==> config.mk <==
export PLATFORM = ihp-sg13g2
export DESIGN_NAME = id_issue_ctrl_flat
export DESIGN_NICKNAME = d
export VERILOG_FILES = /design/src/rtl/id_issue_ctrl_if.sv /design/src/rtl/id_issue_ctrl.sv /design/src/flat_wrapper.sv
export SDC_FILE = /design/constraint.sdc
export NUM_CORES = 1
export LEC_CHECK = 0
export BUFFER_PORTS_ARGS = -buffer_cell sg13g2_buf_4
export CORE_ASPECT_RATIO = 0.6
export CORE_MARGIN = 17
export CORE_UTILIZATION = 40
export CTS_CLUSTER_SIZE = 4
export DETAILED_ROUTE_END_ITERATION = 16
export GPL_TIMING_DRIVEN = 0
export PLACE_DENSITY = 0.64
export SLEW_MARGIN = 20
export SYNTH_ARGS = -nofsm -noshare
export SYNTH_HDL_FRONTEND = slang
export SYNTH_SLANG_ARGS = --single-unit
==> constraint.sdc <==
create_clock -name clk -period 3.4 [get_ports clk]
set_input_delay 0.34 -clock clk [delete_from_list [all_inputs] [get_ports clk]]
set_output_delay 0.34 -clock clk [all_outputs]
set_load 0.1 [all_outputs]
==> src/rtl/id_issue_ctrl_if.sv <==
// Decode-slot bundle between the uop FIFO heads and the issue controller.
// The decoder side is master; the controller side is slave and returns read_en.
interface id_issue_ctrl_if;
    logic       valid0, valid1;
    logic [1:0] cls0, cls1;
    logic       wr0, wr1;
    logic       use_j0, use_k0, use_j1, use_k1;
    logic [4:0] rd0, rj0, rk0, rd1, rj1, rk1;
    logic [6:0] exc0, exc1;
    logic [1:0] read_en;
    logic       issue0, issue1;

    modport master (
        output valid0, valid1, cls0, cls1, wr0, wr1,
               use_j0, use_k0, use_j1, use_k1,
               rd0, rj0, rk0, rd1, rj1, rk1, exc0, exc1,
        input  read_en, issue0, issue1
    );

    modport slave (
        input  valid0, valid1, cls0, cls1, wr0, wr1,
               use_j0, use_k0, use_j1, use_k1,
               rd0, rj0, rk0, rd1, rj1, rk1, exc0, exc1,
        output read_en, issue0, issue1
    );
endinterface

==> src/rtl/id_issue_ctrl.sv <==
// Dual-issue scheduler: pair hazards, long-latency register scoreboard, in-flight memory bound.
// Optional issue statistics counters are built when ISSUE_STAT_EN is defined.
module id_issue_ctrl #(
    parameter int unsigned MEM_MAX = 2,
    parameter int unsigned NREG    = 32
) (
    input  logic            clk,
    input  logic            rstn,
    input  logic            flush,
    input  logic            ex_ready,
    id_issue_ctrl_if.slave  dec,
    input  logic            wb_valid0,
    input  logic            wb_valid1,
    input  logic [4:0]      wb_rd0,
    input  logic [4:0]      wb_rd1,
    input  logic [1:0]      mem_done,
    output logic [NREG-1:0] busy_vec
`ifdef ISSUE_STAT_EN
    ,
    output logic [31:0]     cnt_dual,
    output logic [31:0]     cnt_single,
    output logic [31:0]     cnt_stall
`endif
);

    typedef enum logic [1:0] {
        CLS_ALU    = 2'b00,
        CLS_MEM    = 2'b01,
        CLS_MULDIV = 2'b10,
        CLS_BRANCH = 2'b11
    } cls_e;

    localparam logic [2:0] MEM_LIMIT = 3'(MEM_MAX);

    logic [NREG-1:0] r_busy;
    logic [2:0]      r_mem_cnt;

    logic [NREG-1:0] w_wb_mask;
    logic [NREG-1:0] w_busy_eff;
    logic [NREG-1:0] w_set_mask;
    logic [2:0]      w_mem_cnt_eff;
    logic [2:0]      w_mem_iss;
    logic            w_mem_room;
    logic            w_sb0, w_sb1;
    logic            w_raw, w_waw, w_pair_cls;
    logic            w_ok0, w_ok1;

    function automatic logic sb_hit(input logic [NREG-1:0] be, input logic use_r,
                                    input logic [4:0] r);
        return use_r & be[r];
    endfunction

    function automatic logic long_lat(input logic [1:0] c);
        return (c == CLS_MEM) || (c == CLS_MULDIV);
    endfunction

    // Writebacks in the current cycle release their register for issue right away.
    always_comb begin
        w_wb_mask = '0;
        if (wb_valid0) w_wb_mask[wb_rd0] = 1'b1;
        if (wb_valid1) w_wb_mask[wb_rd1] = 1'b1;
        w_busy_eff    = r_busy & ~w_wb_mask;
        w_busy_eff[0] = 1'b0;
    end

    assign w_mem_cnt_eff = r_mem_cnt - {1'b0, mem_done};
    assign w_mem_room    = (w_mem_cnt_eff < MEM_LIMIT);

    assign w_sb0 = sb_hit(w_busy_eff, dec.use_j0, dec.rj0) |
                   sb_hit(w_busy_eff, dec.use_k0, dec.rk0) |
                   sb_hit(w_busy_eff, dec.wr0,    dec.rd0);
    assign w_sb1 = sb_hit(w_busy_eff, dec.use_j1, dec.rj1) |
                   sb_hit(w_busy_eff, dec.use_k1, dec.rk1) |
                   sb_hit(w_busy_eff, dec.wr1,    dec.rd1);

    assign w_raw = dec.wr0 && (dec.rd0 != 5'd0) &&
                   ((dec.use_j1 && (dec.rj1 == dec.rd0)) ||
                    (dec.use_k1 && (dec.rk1 == dec.rd0)));
    assign w_waw = dec.wr0 && dec.wr1 && (dec.rd0 == dec.rd1) && (dec.rd0 != 5'd0);
    assign w_pair_cls = (dec.cls0 == dec.cls1) && long_lat(dec.cls0);

    always_comb begin
        w_ok0 = rstn && dec.valid0 && ex_ready && !flush && !w_sb0 &&
                ((dec.cls0 != CLS_MEM) || w_mem_room);
        w_ok1 = w_ok0 && dec.valid1 &&
                (dec.exc0 == 7'd0) && (dec.exc1 == 7'd0) &&
                (dec.cls0 != CLS_BRANCH) && !w_pair_cls &&
                !w_raw && !w_waw && !w_sb1 &&
                ((dec.cls1 != CLS_MEM) || w_mem_room);
    end

    assign dec.read_en = {w_ok1, w_ok0};
    assign dec.issue0  = w_ok0;
    assign dec.issue1  = w_ok1;

    always_comb begin
        w_set_mask = '0;
        if (w_ok0 && dec.wr0 && (dec.rd0 != 5'd0) && long_lat(dec.cls0))
            w_set_mask[dec.rd0] = 1'b1;
        if (w_ok1 && dec.wr1 && (dec.rd1 != 5'd0) && long_lat(dec.cls1))
            w_set_mask[dec.rd1] = 1'b1;
    end

    // At most one memory uop issues per cycle since a mem/mem pair never dual-issues.
    assign w_mem_iss = 3'(w_ok0 && (dec.cls0 == CLS_MEM)) +
                       3'(w_ok1 && (dec.cls1 == CLS_MEM));

    always_ff @(posedge clk) begin
        if (!rstn || flush) begin
            r_busy    <= '0;
            r_mem_cnt <= '0;
        end else begin
            r_busy    <= w_busy_eff | w_set_mask;
            r_mem_cnt <= w_mem_cnt_eff + w_mem_iss;
        end
    end

    assign busy_vec = r_busy;

    a_mem_no_underflow: assert property (
        @(posedge clk) disable iff (!rstn || flush) ({1'b0, mem_done} <= r_mem_cnt)
    );

`ifdef ISSUE_STAT_EN
    logic [31:0] r_cnt_dual, r_cnt_single, r_cnt_stall;

    always_ff @(posedge clk) begin
        if (!rstn) begin
            r_cnt_dual   <= '0;
            r_cnt_single <= '0;
            r_cnt_stall  <= '0;
        end else if (!flush && dec.valid0) begin
            case ({w_ok1, w_ok0})
                2'b11:   r_cnt_dual   <= r_cnt_dual + 32'd1;
                2'b01:   r_cnt_single <= r_cnt_single + 32'd1;
                default: r_cnt_stall  <= r_cnt_stall + 32'd1;
            endcase
        end
    end

    assign cnt_dual   = r_cnt_dual;
    assign cnt_single = r_cnt_single;
    assign cnt_stall  = r_cnt_stall;
`endif

endmodule

==> src/flat_wrapper.sv <==
// flat-port wrapper written by rule: the top's interface ports become plain ports
module id_issue_ctrl_flat 
#(
    parameter int unsigned MEM_MAX = 2,
    parameter int unsigned NREG    = 32
)
  (clk, rstn, flush, ex_ready, wb_valid0, wb_valid1, wb_rd0, wb_rd1, mem_done, busy_vec, dec_valid0, dec_valid1, dec_cls0, dec_cls1, dec_wr0, dec_wr1, dec_use_j0, dec_use_k0, dec_use_j1, dec_use_k1, dec_rd0, dec_rj0, dec_rk0, dec_rd1, dec_rj1, dec_rk1, dec_exc0, dec_exc1, dec_read_en, dec_issue0, dec_issue1);
  id_issue_ctrl_if dec_i ();
  input  logic clk;
  input  logic rstn;
  input  logic flush;
  input  logic ex_ready;
  input  logic wb_valid0;
  input  logic wb_valid1;
  input  logic [4:0] wb_rd0;
  input  logic [4:0] wb_rd1;
  input  logic [1:0] mem_done;
  output logic [NREG-1:0] busy_vec;
  input wire logic [$bits(dec_i.valid0)-1:0] dec_valid0;
  input wire logic [$bits(dec_i.valid1)-1:0] dec_valid1;
  input wire logic [$bits(dec_i.cls0)-1:0] dec_cls0;
  input wire logic [$bits(dec_i.cls1)-1:0] dec_cls1;
  input wire logic [$bits(dec_i.wr0)-1:0] dec_wr0;
  input wire logic [$bits(dec_i.wr1)-1:0] dec_wr1;
  input wire logic [$bits(dec_i.use_j0)-1:0] dec_use_j0;
  input wire logic [$bits(dec_i.use_k0)-1:0] dec_use_k0;
  input wire logic [$bits(dec_i.use_j1)-1:0] dec_use_j1;
  input wire logic [$bits(dec_i.use_k1)-1:0] dec_use_k1;
  input wire logic [$bits(dec_i.rd0)-1:0] dec_rd0;
  input wire logic [$bits(dec_i.rj0)-1:0] dec_rj0;
  input wire logic [$bits(dec_i.rk0)-1:0] dec_rk0;
  input wire logic [$bits(dec_i.rd1)-1:0] dec_rd1;
  input wire logic [$bits(dec_i.rj1)-1:0] dec_rj1;
  input wire logic [$bits(dec_i.rk1)-1:0] dec_rk1;
  input wire logic [$bits(dec_i.exc0)-1:0] dec_exc0;
  input wire logic [$bits(dec_i.exc1)-1:0] dec_exc1;
  output wire logic [$bits(dec_i.read_en)-1:0] dec_read_en;
  output wire logic [$bits(dec_i.issue0)-1:0] dec_issue0;
  output wire logic [$bits(dec_i.issue1)-1:0] dec_issue1;
  assign dec_i.valid0 = dec_valid0;
  assign dec_i.valid1 = dec_valid1;
  assign dec_i.cls0 = dec_cls0;
  assign dec_i.cls1 = dec_cls1;
  assign dec_i.wr0 = dec_wr0;
  assign dec_i.wr1 = dec_wr1;
  assign dec_i.use_j0 = dec_use_j0;
  assign dec_i.use_k0 = dec_use_k0;
  assign dec_i.use_j1 = dec_use_j1;
  assign dec_i.use_k1 = dec_use_k1;
  assign dec_i.rd0 = dec_rd0;
  assign dec_i.rj0 = dec_rj0;
  assign dec_i.rk0 = dec_rk0;
  assign dec_i.rd1 = dec_rd1;
  assign dec_i.rj1 = dec_rj1;
  assign dec_i.rk1 = dec_rk1;
  assign dec_i.exc0 = dec_exc0;
  assign dec_i.exc1 = dec_exc1;
  assign dec_read_en = dec_i.read_en;
  assign dec_issue0 = dec_i.issue0;
  assign dec_issue1 = dec_i.issue1;
  id_issue_ctrl #(.MEM_MAX(MEM_MAX), .NREG(NREG)) u_core (.clk(clk), .rstn(rstn), .flush(flush), .ex_ready(ex_ready), .dec(dec_i), .wb_valid0(wb_valid0), .wb_valid1(wb_valid1), .wb_rd0(wb_rd0), .wb_rd1(wb_rd1), .mem_done(mem_done), .busy_vec(busy_vec));
endmodule
**After elaboration in Yosys (flattened, before gate mapping)**

Cells that the tools add are included.

- Register bits: 35
- Latch bits: 0
- Bits in writable memories: 0
- ROM bits: 0
- Input bits: 74
- Output and inout port bits: 36
- Logic and storage cells: 119
- Memories kept: 0

- $add $sub $neg: 3
- Multipliers: 0
- Div/mod/pow operators: 0
- Magnitude comparators: 13
- Equal/unequal tests: 11
- Shift-type cells: 0
- Multiplexer cells: 24
- Bitwise gates (word level): 15
- Reductions and logical operators: 51

Operators by type and width:

| kind | number |
|---|---|
| two-way mux 32 bit | 4 |
| bitwise OR 32 bit | 3 |
| < comparator 5 x 6 -> 1 bit (second input constant) | 8 |
| logical AND 1 bit | 34 |
| AND 32 bit | 1 |
| inverter 32 bit | 1 |
| binary-select mux 1 bit (select 5 bit) | 6 |
| demux 1 bit (select 5 bit) | 4 |
| >= comparator 5 x 1 -> 1 bit (second input constant) | 4 |
| equality test 5 bit | 3 |
| zero test 7 bit | 2 |
| two-way mux 1 bit | 10 |
| nonzero test 5 bit | 2 |
| zero test 1 bit | 7 |
| AND 1 bit | 6 |
| logical OR 1 bit | 6 |
| equality test 2 x 1 -> 1 bit (second input constant) | 2 |
| equality test 2 bit (second input constant) | 2 |
| inequality test 2 x 1 -> 1 bit (second input constant) | 2 |
| bitwise OR 1 bit | 4 |
| adder 3 bit | 1 |
| < comparator 3 x 2 -> 1 bit (second input constant) | 1 |
| subtractor 3 x 2 -> 3 bit | 1 |
| adder 1 x 1 -> 2 bit | 1 |
| 2 further kinds | 2 |

**Logic depth before layout (Yosys ltp)**

Gate-level depths: netlist of the first run.

- Depth after elaboration: 31
- Mapped depth: 15
- Gate-level depth less buffers: 10

**Worst setup path after synthesis of the first run**

Ideal clock, no wire load.

- Kind: input -> output
- From: in wb_valid1
- To: out dec_read_en[1]
- Data arrival time: 2.711 ns
- Required time: 3.060 ns
- Slack: 0.349 ns
- Stages on the path: 14
- Path buffers: 5
- Cell sequence: nor2b_2 -> buf_8 -> buf_16 -> nand4_1 -> and3_2 -> mux4_1 -> nand4_1 -> nand4_1 -> or4_1 -> nor3_1 -> buf_2 -> buf_4 -> and2_1 -> buf_1

- Cells in the longest elaborated chain, start to end: 20
- Elaborated cells on any way between the ends: 38
- Classes of those cells: mux (13); bitwise (12); reduce/logical (13)

RTL lines:

| element | RTL line | RTL |
|---|---|---|
| start, declared | flat_wrapper.sv:14 | `input logic wb_valid1;` |
| two-way mux 32 bit (*) | id_issue_ctrl.sv:61 | `if (wb_valid1) w_wb_mask[wb_rd1] = 1'b1;` |
| inverter 32 bit (*) | id_issue_ctrl.sv:62 | `w_busy_eff = r_busy & ~w_wb_mask;` |
| AND 32 bit (*) | id_issue_ctrl.sv:62 |  |
| binary-select mux 1 bit (select 5 bit) | id_issue_ctrl.sv:50 | `return use_r & be[r];` |
| two-way mux 1 bit (not written as such) | id_issue_ctrl.sv:50 |  |
| AND 1 bit | id_issue_ctrl.sv:50 |  |
| bitwise OR 1 bit | id_issue_ctrl.sv:69 | `assign w_sb0 = sb_hit(w_busy_eff, dec.use_j0, dec.rj0) \|` |
| bitwise OR 1 bit (*) | id_issue_ctrl.sv:70 | `sb_hit(w_busy_eff, dec.use_k0, dec.rk0) \|` |
| zero test 1 bit (*) | id_issue_ctrl.sv:83 | `w_ok0 = rstn && dec.valid0 && ex_ready && !flush && !w_sb0 &&` |
| logical AND 1 bit (*) (2 in a row) | id_issue_ctrl.sv:83 |  |
| named net dec_issue0 | flat_wrapper.sv:38 | `output wire logic [$bits(dec_i.issue0)-1:0] dec_issue0;` |
| logical AND 1 bit (*) (2 in a row) | id_issue_ctrl.sv:85 | `w_ok1 = w_ok0 && dec.valid1 &&` |
| logical AND 1 bit (*) (2 in a row) | id_issue_ctrl.sv:86 | `(dec.exc0 == 7'd0) && (dec.exc1 == 7'd0) &&` |
| logical AND 1 bit (*) (2 in a row) | id_issue_ctrl.sv:87 | `(dec.cls0 != CLS_BRANCH) && !w_pair_cls &&` |
| logical AND 1 bit (*) (3 in a row) | id_issue_ctrl.sv:88 | `!w_raw && !w_waw && !w_sb1 &&` |
| end, declared | flat_wrapper.sv:37 | `output wire logic [$bits(dec_i.read_en)-1:0] dec_read_en;` |

Mark *: on every way through the listed nets, which the timed path passes. The rest lies on a longest branch. The select of a mux whose other input is x is not followed.

**Worst setup path in the final report of the first run**

- From: in wb_valid1
- To: out dec_read_en[1]

- Cells in the longest elaborated chain, start to end: 20
- Elaborated cells on any way between the ends: 38
- Classes of those cells: mux (13); bitwise (12); reduce/logical (13)

RTL lines:

| element | RTL line |
|---|---|
| two-way mux 32 bit (*) | id_issue_ctrl.sv:61 |
| inverter 32 bit (*) | id_issue_ctrl.sv:62 |
| AND 32 bit (*) | id_issue_ctrl.sv:62 |
| binary-select mux 1 bit (select 5 bit) | id_issue_ctrl.sv:50 |
| two-way mux 1 bit (not written as such) | id_issue_ctrl.sv:50 |
| AND 1 bit | id_issue_ctrl.sv:50 |
| bitwise OR 1 bit | id_issue_ctrl.sv:69 |
| bitwise OR 1 bit | id_issue_ctrl.sv:70 |
| zero test 1 bit | id_issue_ctrl.sv:83 |
| logical AND 1 bit (2 in a row) | id_issue_ctrl.sv:83 |
| logical AND 1 bit (2 in a row) | id_issue_ctrl.sv:85 |
| logical AND 1 bit (2 in a row) | id_issue_ctrl.sv:86 |
| logical AND 1 bit (2 in a row) | id_issue_ctrl.sv:87 |
| logical AND 1 bit | id_issue_ctrl.sv:88 |
| logical AND 1 bit (*) (2 in a row) | id_issue_ctrl.sv:88 |

Every way passes the cells marked *; elsewhere a longest branch is shown, timed or not. The select of a mux whose other input is x is not followed.

==> insert_results.sql, run 1 <==
INSERT INTO impl_metrics (metric_group, metric, value, unit) VALUES
('detailed_routing', 'first_iter_violations', '816', ''),
('detailed_routing', 'detailedRoute.firstPassIterationCount', '5', ''),
('die', 'taps', '0', ''),
('min_path', 'hold_path_end', 'u_core.r_mem_cnt[2]$_SDFF_PP0_', ''),
('run', 'timing.max_cap.violations', '0', ''),
('timing', 'fmaxAchievable', '301', 'MHz'),
('cells_and_area', 'layout-drive-gt1-share', '22.7', '%'),
('logic_synthesis', 'post_syn_area_per_cell', '12.3', 'um^2'),
('clock_tree', 'hold_buffers', '0', ''),
('min_path', 'min_delay_path_depth', '2', ''),
('grt', 'first_pass_grt_wire_length', '53400', 'um'),
('timing', 'worstMarginPinSlew', '0.638', 'ns'),
('worst_setup_path', 'critPathSlowestCell', 'sg13g2_nand4_1', ''),
('timing', 'period_needed', '3.32', 'ns'),
('timing', 'number_of_max_fanout_violations_in_the_final_report', '0', ''),
('worst_setup_path', 'r2r.worst_path.cells', '13', ''),
('worst_setup_path', 'cp_top_family', 'simple AND/OR/NAND/NOR gates', ''),
('logic_synthesis', 'yosys.cell_types.count', '45', ''),
('logic_synthesis', 'yosys.area.top_type', 'sg13g2_dfrbpq_1', ''),
('worst_setup_path', 'critPathMaxFanout', '8', ''),
('clock_tree', 'clock_sinks', '34', ''),
('clock_tree', 'cts_made_buffers', '9', ''),
('die', 'floorplan.die_area', '38000', 'um^2'),
('worst_setup_path', 'regToRegEndpoint', 'u_core.busy_vec[17]$_SDFF_PP0_', ''),
('grt', 'largest_net_degree_at_the_start_of_global_routing', '9', ''),
('detailed_routing', 'routedWlPerCell', '36.4', 'um'),
('die', 'floorplan.initialDensity', '41.1', '%'),
('logic_synthesis', 'share_of_yosys_cell_area_claimed_by_the_top_area_cell_type', '16.2', '%'),
('timing', 'setup_total_negative_slack', '0', 'ns'),
('worst_setup_path', 'critical-path-max-stage-delay', '0.25', 'ns'),
('logic_synthesis', 'synth.yosys.warnings', '1', ''),
('place', 'routabilityCongestion', '0.590', ''),
('timing', 'slew_headroom', '74.6', '%'),
('detailed_routing', 'detailroute.wirelength.metal3', '20500', 'um'),
('worst_setup_path', 'worst_setup_path_type', 'input pin to primary output', ''),
('cells_and_area', 'final_area', '12600', 'um^2'),
('timing', 'layout_worst_path_cycle_share', '97.6', '%'),
('place', 'io_buffers', '87', ''),
('die', 'dieWidth', '241', 'um'),
('worst_setup_path', 'timing.critical_path.from_type', 'input pin', ''),
('cells_and_area', 'layout-area-overhead-vs-synth', '22.8', '%'),
('detailed_routing', 'num_vias', '7292', ''),
('grt', 'first_global_vias', '7081', ''),
('logic_synthesis', 'netlist_instances', '831', ''),
('timing', 'timing.final.hold_violations', '0', ''),
('worst_setup_path', 'required', '3.06', 'ns'),
('detailed_routing', 'detail_route.wirelength', '37700', 'um'),
('logic_synthesis', 'largest_cells_by_area_after_synthesis', 'sg13g2_dfrbpq_1, sg13g2_nand4_1, sg13g2_nand3_1', ''),
('place', 'dp_hpwl', '31400', 'um'),
('die', 'floorplan.io_pins', '110', ''),
('clock_tree', 'cts.htree.levels', '3', ''),
('power', 'power.leakage', '834', 'nW'),
('min_path', 'holdCritStartpoint', 'u_core.r_mem_cnt[2]$_SDFF_PP0_', ''),
('detailed_routing', 'metal2_length', '14500', 'um'),
('place', 'detailed_place.area', '12000', 'um^2'),
('die', 'chipHeight', '158', 'um'),
('status', 'outcome', 'finished, final reports clean', ''),
('grt', 'global_route.usage.total', '12.8', '%'),
('worst_setup_path', 'crit_arrival', '2.98', 'ns'),
('logic_synthesis', 'synth.cell_area', '10300', 'um^2'),
('grt', 'grt_overflow', '0', ''),
('power', 'vdd_ir_drop_max', '1.50', 'mV'),
('clock_tree', 'cts_tree', 'built', ''),
('logic_synthesis', 'ys_ff_latch', '34', ''),
('cells_and_area', 'fill_cells', '1549', ''),
('min_path', 'holdCritPathClass', 'flip-flop to flip-flop', ''),
('detailed_routing', 'antenna_left', '0', ''),
('clock_tree', 'clk_path_buf_depth', '2', ''),
('clock_tree', 'clkTransAtPathRegs', '0.03', 'ns'),
('clock_tree', 'ctsRootBufferMaster', 'sg13g2_buf_8', ''),
('power', 'pwr_density_cell', '91.4', 'nW/um^2');
==> how the worst max path moves through the flow <==
stage,from,end,slack [ns],cells past startpoint
floorplan,wb_valid1,dec_read_en[1],0.35,14
global placement,wb_rd1[3],dec_read_en[1],0.36,16
detailed placement,wb_valid0,dec_read_en[1],0.06,18
CTS,wb_valid0,dec_read_en[1],0.05,18
global route,wb_valid1,dec_read_en[1],-0.009,19
finish,wb_valid1,dec_read_en[1],0.08,19
==> Yosys cell counts (15+ instances only) <==
master	number
sg13g2_nand2b_1	16
sg13g2_nand4_1	110
sg13g2_inv_1	38
sg13g2_buf_1	52
sg13g2_nand3_1	93
sg13g2_nor2b_1	27
sg13g2_buf_4	15
sg13g2_o21ai_1	24
sg13g2_and3_1	16
sg13g2_buf_2	15
sg13g2_buf_8	20
sg13g2_nor3_1	23
sg13g2_a21oi_2	57
sg13g2_mux2_1	15
sg13g2_dfrbpq_1	34
sg13g2_and2_1	24
sg13g2_a221oi_1	15
sg13g2_nand2_1	32
sg13g2_a21oi_1	26
sg13g2_a22oi_1	20
sg13g2_nor2_1	70
==> flip-flops by register name, summed over array words and instances, names as in the netlist <==
signal            cells
u_core.r_mem_cnt      3
u_core.busy_vec      31
==> through the flow <==
step / total power, mW / util, % / hold slack, ns / cells / setup slack (ns)
after detailed placement: 0.820 / 48.2 / 0.364 / 990 / 0.0598
after floorplan: 0.726 / - / 0.328 / 864 / 0.349
after global placement: 0.810 / 47.1 / 0.353 / 951 / 0.356
final: 1.15 / 50.5 / 0.363 / 1036 / 0.0823
after CTS: 1.14 / 49.2 / 0.371 / 1005 / 0.0453
after global routing: 1.19 / 50.5 / 0.410 / 1036 / -0.00903
==> power by group <==
part	internal, mW	total, mW	switching (mW)
Clock	0.199	0.321	0.121
Sequential	0.544	0.546	0.00139
Combinational	0.126	0.285	0.159
Total	0.870	1.15	0.281
==> worst reg2reg max path: stages, from the launching register on <==
cell	delay, ns
sg13g2_dfrbpq_1	0.18
sg13g2_inv_1	0.11
sg13g2_a221oi_1	0.06
sg13g2_buf_1	0.21
sg13g2_inv_1	0.11
sg13g2_mux4_1	0.19
sg13g2_mux2_1	0.10
sg13g2_nor3_1	0.04
sg13g2_or4_1	0.31
sg13g2_nor4_2	0.40
sg13g2_buf_8	0.18
sg13g2_buf_1	0.22
sg13g2_a22oi_1	0.18
sg13g2_a21oi_2	0.09
==> cell families after synthesis <==
group	Yosys count	synth area share [%]
compound gates	148	17.5
xor+xnor	17	2.41
buf+inv	143	14.4
flops	34	16.2
mux	24	6.00
other cells	2	0.142
simple gates	463	43.4
==> what timing repair did <==
item	4_1_cts	5_1_grt
setup buffers	0	34
resized for setup	0	1
endpoints found under the setup margin	0	3
hold endpoints to repair	0	0
==> final cells by class <==
type                            count  area, um^2  share of cell area [%]
Inverter                           39         214                    1.70
Clock buffer                        9         212                    1.68
Multi-Input combinational cell    652        7100                    56.4
Buffer                            101        1240                    9.85
Sequential cell                    34        1670                    13.2
Timing Repair Buffer              160        1880                    14.9
Clock inverter                      6        32.7                   0.259
Tie cell                           35         254                    2.02
==> cell usage in the layout (no fill, tap or decap), types with 34 or more instances in the layout <==
cell type / count
sg13g2_buf_1: 110
sg13g2_nand4_1: 110
sg13g2_buf_4: 106
sg13g2_nand3_1: 93
sg13g2_nor2_1: 70
sg13g2_a21oi_2: 57
sg13g2_inv_1: 44
sg13g2_dfrbpq_1: 34
sg13g2_tiehi: 34
==> routing by layer <==
layer | part of all wire, % | GRT usage [%] | vias up
Metal1 | - | - | 3435
Metal2 | 38 | 24.6 | 3397
Metal3 | 54 | 25.6 | 409
Metal4 | 5.5 | 0.335 | 51
Metal5 | 1.6 | 0.290 | -
Power figures use the tool's default switching activity.
==> run 2: changes to the inputs <==
--- a/config.mk
+++ b/config.mk
@@ -8,11 +8,11 @@
 export BUFFER_PORTS_ARGS = -buffer_cell sg13g2_buf_4
 export CORE_ASPECT_RATIO = 0.6
 export CORE_MARGIN = 17
-export CORE_UTILIZATION = 40
+export CORE_UTILIZATION = 55
 export CTS_CLUSTER_SIZE = 4
 export DETAILED_ROUTE_END_ITERATION = 16
 export GPL_TIMING_DRIVEN = 0
-export PLACE_DENSITY = 0.64
+export PLACE_DENSITY = 0.82
 export SLEW_MARGIN = 20
 export SYNTH_ARGS = -nofsm -noshare
 export SYNTH_HDL_FRONTEND = slang
==> run 2 against run 1 <==
  * First-iteration DRC count is 8.3% higher
  * Sequential share of layout area is 0.18 points higher
  * Clock-buffer cell count stayed put
  * Largest power group unchanged
  * Critical endpoint unchanged
  * Worst hold slack hardly changed
  * Clock power is 2% higher
  * Combinational power is 2% lower
  * Fmax is 0.94% higher
  * Critical path depth stayed put
  * Largest cell class unchanged
==> insert_results.sql, run 2 (synthesized netlist as in run 1, its figures left out) <==
INSERT INTO impl_metrics (metric_group, metric, value, unit) VALUES
('status', 'outcome', 'finished, final reports clean', ''),
('place', 'dp_hpwl', '29300', 'um'),
('timing', 'fin_ws', '0.113', 'ns'),
('worst_setup_path', 'critPathMaxFanout', '8', ''),
('worst_setup_path', 'setup.worst_path.end_class', 'primary output', ''),
('worst_setup_path', 'worst_setup_path_type', 'input pin to primary output', ''),
('worst_setup_path', 'required', '3.06', 'ns'),
('die', 'floorplan.die_area', '29400', 'um^2'),
('clock_tree', 'cts_made_buffers', '9', ''),
('detailed_routing', 'routedWlPerCell', '34.9', 'um'),
('worst_setup_path', 'crit_arrival', '2.95', 'ns'),
('grt', 'grt_overflow', '0', ''),
('power', 'clock_power_share', '28.3', '%'),
('timing', 'setup_viol', '0', ''),
('worst_setup_path', 'worst_setup_startpoint', 'wb_valid1', ''),
('clock_tree', 'clk_path_buf_depth', '2', ''),
('cells_and_area', 'postLayoutCoreUtil', '69.3', '%'),
('grt', 'first_pass_grt_wire_length', '51700', 'um'),
('place', 'dp_cells', '990', ''),
('power', 'vdd_ir_drop_max', '1.71', 'mV'),
('detailed_routing', 'drcViolationCount', '0', ''),
('detailed_routing', 'first_iter_violations', '884', ''),
('detailed_routing', 'avgViaCountPerCell', '7.38', ''),
('die', 'rows', '27', ''),
('clock_tree', 'ctsRootBufferMaster', 'sg13g2_buf_8', ''),
('die', 'dieWidth', '210', 'um'),
('timing', 'fmaxAchievable', '304', 'MHz'),
('grt', 'largest_net_degree_at_the_start_of_global_routing', '9', ''),
('grt', 'global_route.usage.total', '15.7', '%'),
('timing', 'worstMarginPinSlew', '0.649', 'ns'),
('timing', 'skew', '0.00318', 'ns'),
('timing', 'setup_total_negative_slack', '0', 'ns'),
('power', 'internal_power', '0.867', 'mW'),
('cells_and_area', 'final_common_cell', 'sg13g2_nand4_1', ''),
('worst_setup_path', 'timing.critical_path.from_type', 'input pin', ''),
('timing', 'drv_slew', '0', ''),
('die', 'floorplan.core_area', '17900', 'um^2'),
('power', 'power.combinational.fraction', '24.3', '%'),
('timing', 'slew_headroom', '74.1', '%'),
('timing', 'number_of_max_fanout_violations_in_the_final_report', '0', ''),
('detailed_routing', 'antenna_left', '0', ''),
('cells_and_area', 'final-instance-count-excl-fill', '1016', ''),
('worst_setup_path', 'timing.rr.start', 'u_core.busy_vec[21]$_SDFF_PP0_', ''),
('cells_and_area', 'largest_register_ff_count', '31', ''),
('power', 'pwr-share-seq', '47.4', '%'),
('die', 'floorplan.initialDensity', '57.2', '%'),
('timing', 'grt_setup_unrepaired', 'no', ''),
('cells_and_area', 'layout-drive-gt1-share', '23.0', '%'),
('power', 'pwr_density_cell', '92.6', 'nW/um^2'),
('power', 'power.switching', '0.284', 'mW'),
('grt', 'first_global_vias', '7157', ''),
('place', 'place_worst_setup_slack', '0.0814', 'ns'),
('timing', 'timing.final.hold_violations', '0', ''),
('die', 'chipHeight', '140', 'um'),
('clock_tree', 'hold_buffers', '0', ''),
('cells_and_area', 'layout-area-overhead-vs-synth', '21.2', '%'),
('clock_tree', 'clk-insertion-delay-late', '0.17', 'ns'),
('clock_tree', 'cts.htree.levels', '3', ''),
('timing', 'layout_worst_path_cycle_share', '96.7', '%'),
('detailed_routing', 'detailedRoute.firstPassIterationCount', '5', ''),
('clock_tree', 'cts_tree', 'built', ''),
('clock_tree', 'clkTransAtPathRegs', '0.03', 'ns'),
('timing', 'period_needed', '3.29', 'ns'),
('min_path', 'holdCritStartpoint', 'u_core.r_mem_cnt[2]$_SDFF_PP0_', ''),
('cells_and_area', 'num_antenna_cells', '0', ''),
('cells_and_area', 'leading_cell_types_in_the_layout_fill_and_taps_excluded', 'sg13g2_nand4_1, sg13g2_buf_4, sg13g2_nand3_1, sg13g2_buf_1, sg13g2_nor2_1', ''),
('grt', 'grt_antenna_before_repair', '0', ''),
('min_path', 'holdCritPathClass', 'flip-flop to flip-flop', ''),
('place', 'io_buffers', '87', ''),
('run', 'timing.max_cap.violations', '0', ''),
('detailed_routing', 'detail_route.wirelength', '35500', 'um'),
('clock_tree', 'clock_sinks', '34', ''),
('power', 'switching_share', '24.7', '%'),
('detailed_routing', 'num_vias', '7502', ''),
('cells_and_area', 'finish.net_count', '1086', ''),
('place', 'routabilityCongestion', '0.607', ''),
('die', 'floorplan.io_pins', '110', ''),
('timing', 'hold-worst-slack', '0.363', 'ns'),
('power', 'power.leakage', '413', 'nW'),
('die', 'taps', '0', '');
==> run 2: cell types whose count changed in the layout (fill, tap and decap cells not counted), sizes merged <==
cell	before	now
buf	269	249
==> run 2: per-layer routing <==
layer	vias to the layer above	track usage [%]	wire length, um	part of all wire, %
Metal5	-	1.40	1520	4.3
Metal2	3346	31.5	12900	36
Metal4	103	0.524	3170	8.9
Metal3	655	29.5	17900	51
Metal1	3398	-	-	-
==> run 2: power by group through the flow <==
stage	Combinational (mW)	Clock, mW	Sequential (mW)
after global routing	0.297	0.345	0.546
after floorplan	0.176	0	0.550
after detailed placement	0.267	0	0.551
after global placement	0.255	0	0.550
after CTS	0.269	0.326	0.546
final	0.280	0.326	0.546
==> run 2: repair_timing <==
action | CTS | global route
setup buffers | 0 | 15
setup endpoints to repair | 0 | 3
resized for setup | 0 | 3
==> run 2: metrics by stage <==
step | instance area (um^2) | power [mW]
6_report | 12400 | 1.15
5_1_grt | 12400 | 1.19
4_1_cts | 12300 | 1.14
3_5_place_dp | 12000 | 0.818
3_3_place_gp | 11800 | 0.805
2_1_floorplan | 10500 | 0.726
==> run 2: worst paths after layout <==
| path | to | slack (ns) | depth (start not counted) |
|---|---|---|---|
| worst max-delay path | dec_read_en[1] | 0.11 | 19 |
| worst max register to register | u_core.busy_vec[4]$_SDFF_PP0_ | 0.87 | 11 |
| worst min register to register | u_core.r_mem_cnt[2]$_SDFF_PP0_ | 0.36 | 2 |
| worst min-delay path | u_core.r_mem_cnt[2]$_SDFF_PP0_ | 0.36 | 2 |
==> run 2: critical path, cell delays in order <==
cell,delay (ns)
sg13g2_buf_4,0.06
sg13g2_nor2b_2,0.08
sg13g2_buf_8,0.08
sg13g2_buf_16,0.07
sg13g2_buf_1,0.15
sg13g2_nand4_1,0.10
sg13g2_buf_2,0.11
sg13g2_nand3_1,0.27
sg13g2_mux2_1,0.20
sg13g2_a221oi_1,0.18
sg13g2_a21oi_1,0.11
sg13g2_a221oi_1,0.37
sg13g2_nor3_1,0.14
sg13g2_buf_2,0.16
sg13g2_buf_4,0.11
sg13g2_buf_2,0.12
sg13g2_and2_1,0.09
sg13g2_buf_1,0.07
sg13g2_buf_4,0.13
==> run 2: cell type report <==
cell class | count | area, um^2
tie cells | 35 | 254
flip-flops and latches | 34 | 1670
fillers | 967 | 5500
plain buffers | 100 | 1230
repair buffers | 141 | 1710
inverters | 39 | 214
clock buffers | 9 | 212
multi-input cells | 652 | 7110
clock inverters | 6 | 32.7
==> run 3: changes to the inputs <==
--- a/config.mk
+++ b/config.mk
@@ -11,7 +11,6 @@
 export CORE_UTILIZATION = 55
 export CTS_CLUSTER_SIZE = 4
 export DETAILED_ROUTE_END_ITERATION = 16
-export GPL_TIMING_DRIVEN = 0
 export PLACE_DENSITY = 0.82
 export SLEW_MARGIN = 20
 export SYNTH_ARGS = -nofsm -noshare
==> run 3 against run 2 <==
  * Flip-flop and latch count did not move
  * Clock skew up 0.0011 ns
  * Clock power decreased by 1%
  * Via count decreased by 4.7%
  * Die area is the same
  * Non-clock buffer count shrank 68
==> insert_results.sql, run 3 (synthesized netlist as in run 1, its figures left out) <==
INSERT INTO impl_metrics (metric_group, metric, value, unit) VALUES
('min_path', 'min_delay_path_depth', '2', ''),
('worst_setup_path', 'cp.depth', '15', ''),
('clock_tree', 'clkTransAtPathRegs', '0.03', 'ns'),
('power', 'power.leakage', '456', 'nW'),
('die', 'taps', '0', ''),
('power', 'vdd_ir_drop_max', '2.57', 'mV'),
('grt', 'largest_net_degree_at_the_start_of_global_routing', '9', ''),
('worst_setup_path', 'worst_setup_path_type', 'input pin to flip-flop', ''),
('timing', 'skew', '0.00426', 'ns'),
('place', 'dp_cells', '933', ''),
('detailed_routing', 'drcViolationCount', '0', ''),
('worst_setup_path', 'cp_top_family', 'simple AND/OR/NAND/NOR gates', ''),
('timing', 'period_needed', '3.14', 'ns'),
('timing', 'hold-worst-slack', '0.387', 'ns'),
('grt', 'first_global_vias', '6967', ''),
('clock_tree', 'hold_buffers', '0', ''),
('timing', 'worstMarginPinSlew', '0.900', 'ns'),
('timing', 'fmaxAchievable', '318', 'MHz'),
('cells_and_area', 'final-instance-count-excl-fill', '948', ''),
('clock_tree', 'cts_made_buffers', '9', ''),
('worst_setup_path', 'timing.critical_path.from_type', 'input pin', ''),
('worst_setup_path', 'worst_path_most_repeated_cell', 'sg13g2_buf_1', ''),
('clock_tree', 'clk-insertion-delay-late', '0.17', 'ns'),
('worst_setup_path', 'critical-path-max-stage-delay', '0.37', 'ns'),
('min_path', 'holdCritStartpoint', 'u_core.r_mem_cnt[2]$_SDFF_PP0_', ''),
('min_path', 'holdCritPathClass', 'flip-flop to flip-flop', ''),
('clock_tree', 'clk_path_buf_depth', '2', ''),
('clock_tree', 'cts_tree', 'built', ''),
('detailed_routing', 'first_iter_violations', '1033', ''),
('detailed_routing', 'routedWlPerCell', '35.8', 'um'),
('cells_and_area', 'largest_register_ff_count', '31', ''),
('worst_setup_path', 'crit_arrival', '3.19', 'ns'),
('grt', 'grt_antenna_before_repair', '0', ''),
('detailed_routing', 'detailroute.wirelength.metal3', '16900', 'um'),
('grt', 'first_pass_grt_wire_length', '49800', 'um'),
('timing', 'drv_slew', '0', ''),
('die', 'floorplan.die_area', '29400', 'um^2'),
('place', 'routabilityCongestion', '0.647', ''),
('clock_tree', 'cts.htree.levels', '3', ''),
('die', 'floorplan.core_area', '17900', 'um^2'),
('timing', 'setup_viol', '0', ''),
('place', 'io_buffers', '108', ''),
('worst_setup_path', 'worst_setup_startpoint', 'wb_valid0', ''),
('detailed_routing', 'avgViaCountPerCell', '7.54', ''),
('worst_setup_path', 'timing.rr.start', 'u_core.busy_vec[27]$_SDFF_PP0_', ''),
('die', 'dieWidth', '210', 'um'),
('cells_and_area', 'num_antenna_cells', '0', ''),
('detailed_routing', 'detailedRoute.firstPassIterationCount', '5', ''),
('grt', 'grt_overflow', '0', ''),
('power', 'pwr_density_cell', '97.5', 'nW/um^2'),
('worst_setup_path', 'crit_path_cell_trace', 'buf_4 > nor2b_1 > buf_1 > nand4_1 > nand3_1 > mux2_1 > mux4_1 > nor3_1 > or4_1 > nor3_1 > buf_1 > buf_1 > buf_1 > nand4_1 > a21oi_2', ''),
('timing', 'timing.final.hold_violations', '0', ''),
('worst_setup_path', 'required', '3.44', 'ns'),
('detailed_routing', 'antenna_left', '0', ''),
('cells_and_area', 'leading_cell_types_in_the_layout_fill_and_taps_excluded', 'sg13g2_nand4_1, sg13g2_buf_4, sg13g2_nand3_1, sg13g2_nor2_1, sg13g2_buf_1', ''),
('cells_and_area', 'finish.net_count', '1018', ''),
('clock_tree', 'clock_sinks', '34', ''),
('worst_setup_path', 'setup.worst_path.end_class', 'flip-flop', ''),
('clock_tree', 'post_cts_resized', '0', ''),
('detailed_routing', 'num_vias', '7146', ''),
('cells_and_area', 'layout-area-overhead-vs-synth', '12.3', '%'),
('timing', 'slew_headroom', '64.1', '%'),
('cells_and_area', 'layout-drive-gt1-share', '20.4', '%'),
('place', 'dp_hpwl', '28700', 'um'),
('grt', 'global_route.usage.total', '15.1', '%'),
('timing', 'setup_total_negative_slack', '0', 'ns'),
('timing', 'grt_setup_unrepaired', 'no', ''),
('cells_and_area', 'postLayoutCoreUtil', '64.2', '%'),
('run', 'timing.max_cap.violations', '0', ''),
('timing', 'layout_worst_path_cycle_share', '92.5', '%'),
('timing', 'number_of_max_fanout_violations_in_the_final_report', '0', ''),
('power', 'total_power', '1.12', 'mW'),
('cells_and_area', 'final_common_cell', 'sg13g2_nand4_1', ''),
('worst_setup_path', 'timing.critical_path.buf_inv', '5', ''),
('die', 'floorplan.initialDensity', '57.2', '%'),
('die', 'floorplan.io_pins', '110', ''),
('clock_tree', 'ctsRootBufferMaster', 'sg13g2_buf_8', ''),
('detailed_routing', 'metal4_wirelength', '2740', 'um'),
('die', 'chipHeight', '140', 'um'),
('status', 'outcome', 'finished, final reports clean', ''),
('die', 'rows', '27', ''),
('detailed_routing', 'detail_route.wirelength', '34000', 'um'),
('clock_tree', 'post_cts.repair.setup_buffers', '0', ''),
('worst_setup_path', 'critPathSlowestCell', 'sg13g2_nand4_1', ''),
('detailed_routing', 'metal2_length', '12400', 'um'),
('worst_setup_path', 'r2r.worst_path.cells', '14', ''),
('worst_setup_path', 'critPathMaxFanout', '8', '');
## run 3: worst paths after layout
path / endpoint / slack, ns
hold / removal: u_core.r_mem_cnt[2]$_SDFF_PP0_ / 0.39
hold reg to reg: u_core.r_mem_cnt[2]$_SDFF_PP0_ / 0.39
setup reg to reg: u_core.busy_vec[27]$_SDFF_PP0_ / 0.96
setup / recovery: u_core.busy_vec[27]$_SDFF_PP0_ / 0.26
## run 3: final cells by class
cell class	count	area, um^2
Clock buffer	9	212
Timing Repair Buffer	173	2040
Inverter	39	214
Multi-Input combinational cell	652	7100
Fill cell	992	6410
Clock inverter	6	32.7
Tie cell	35	254
Sequential cell	34	1670
## run 3: metrics by stage
| step | worst slack, ns | instance area [um^2] |
|---|---|---|
| after floorplan | 0.349 | 10500 |
| after global placement | 0.334 | 11300 |
| after detailed placement | 0.217 | 11300 |
| after CTS | 0.382 | 11500 |
| after global routing | 0.160 | 11500 |
| final | 0.256 | 11500 |
## run 3: power by group
group          switching (mW)  internal, mW
sequential            0.00161         0.544
combinational           0.149         0.106
clock                   0.122         0.199
## run 3: worst min-delay path, stage by stage, from the launching register on
cell and delay, ns:
sg13g2_dfrbpq_1 0.20, sg13g2_xor2_1 0.11, sg13g2_nor2_1 0.04
## run 3: routing by layer
layer	share of wire [%]	vias to the layer above	track usage, %
Metal5	5.8	-	1.93
Metal1	-	3251	-
Metal2	36	3172	29.9
Metal3	50	575	27.9
Metal4	8.1	148	0.693
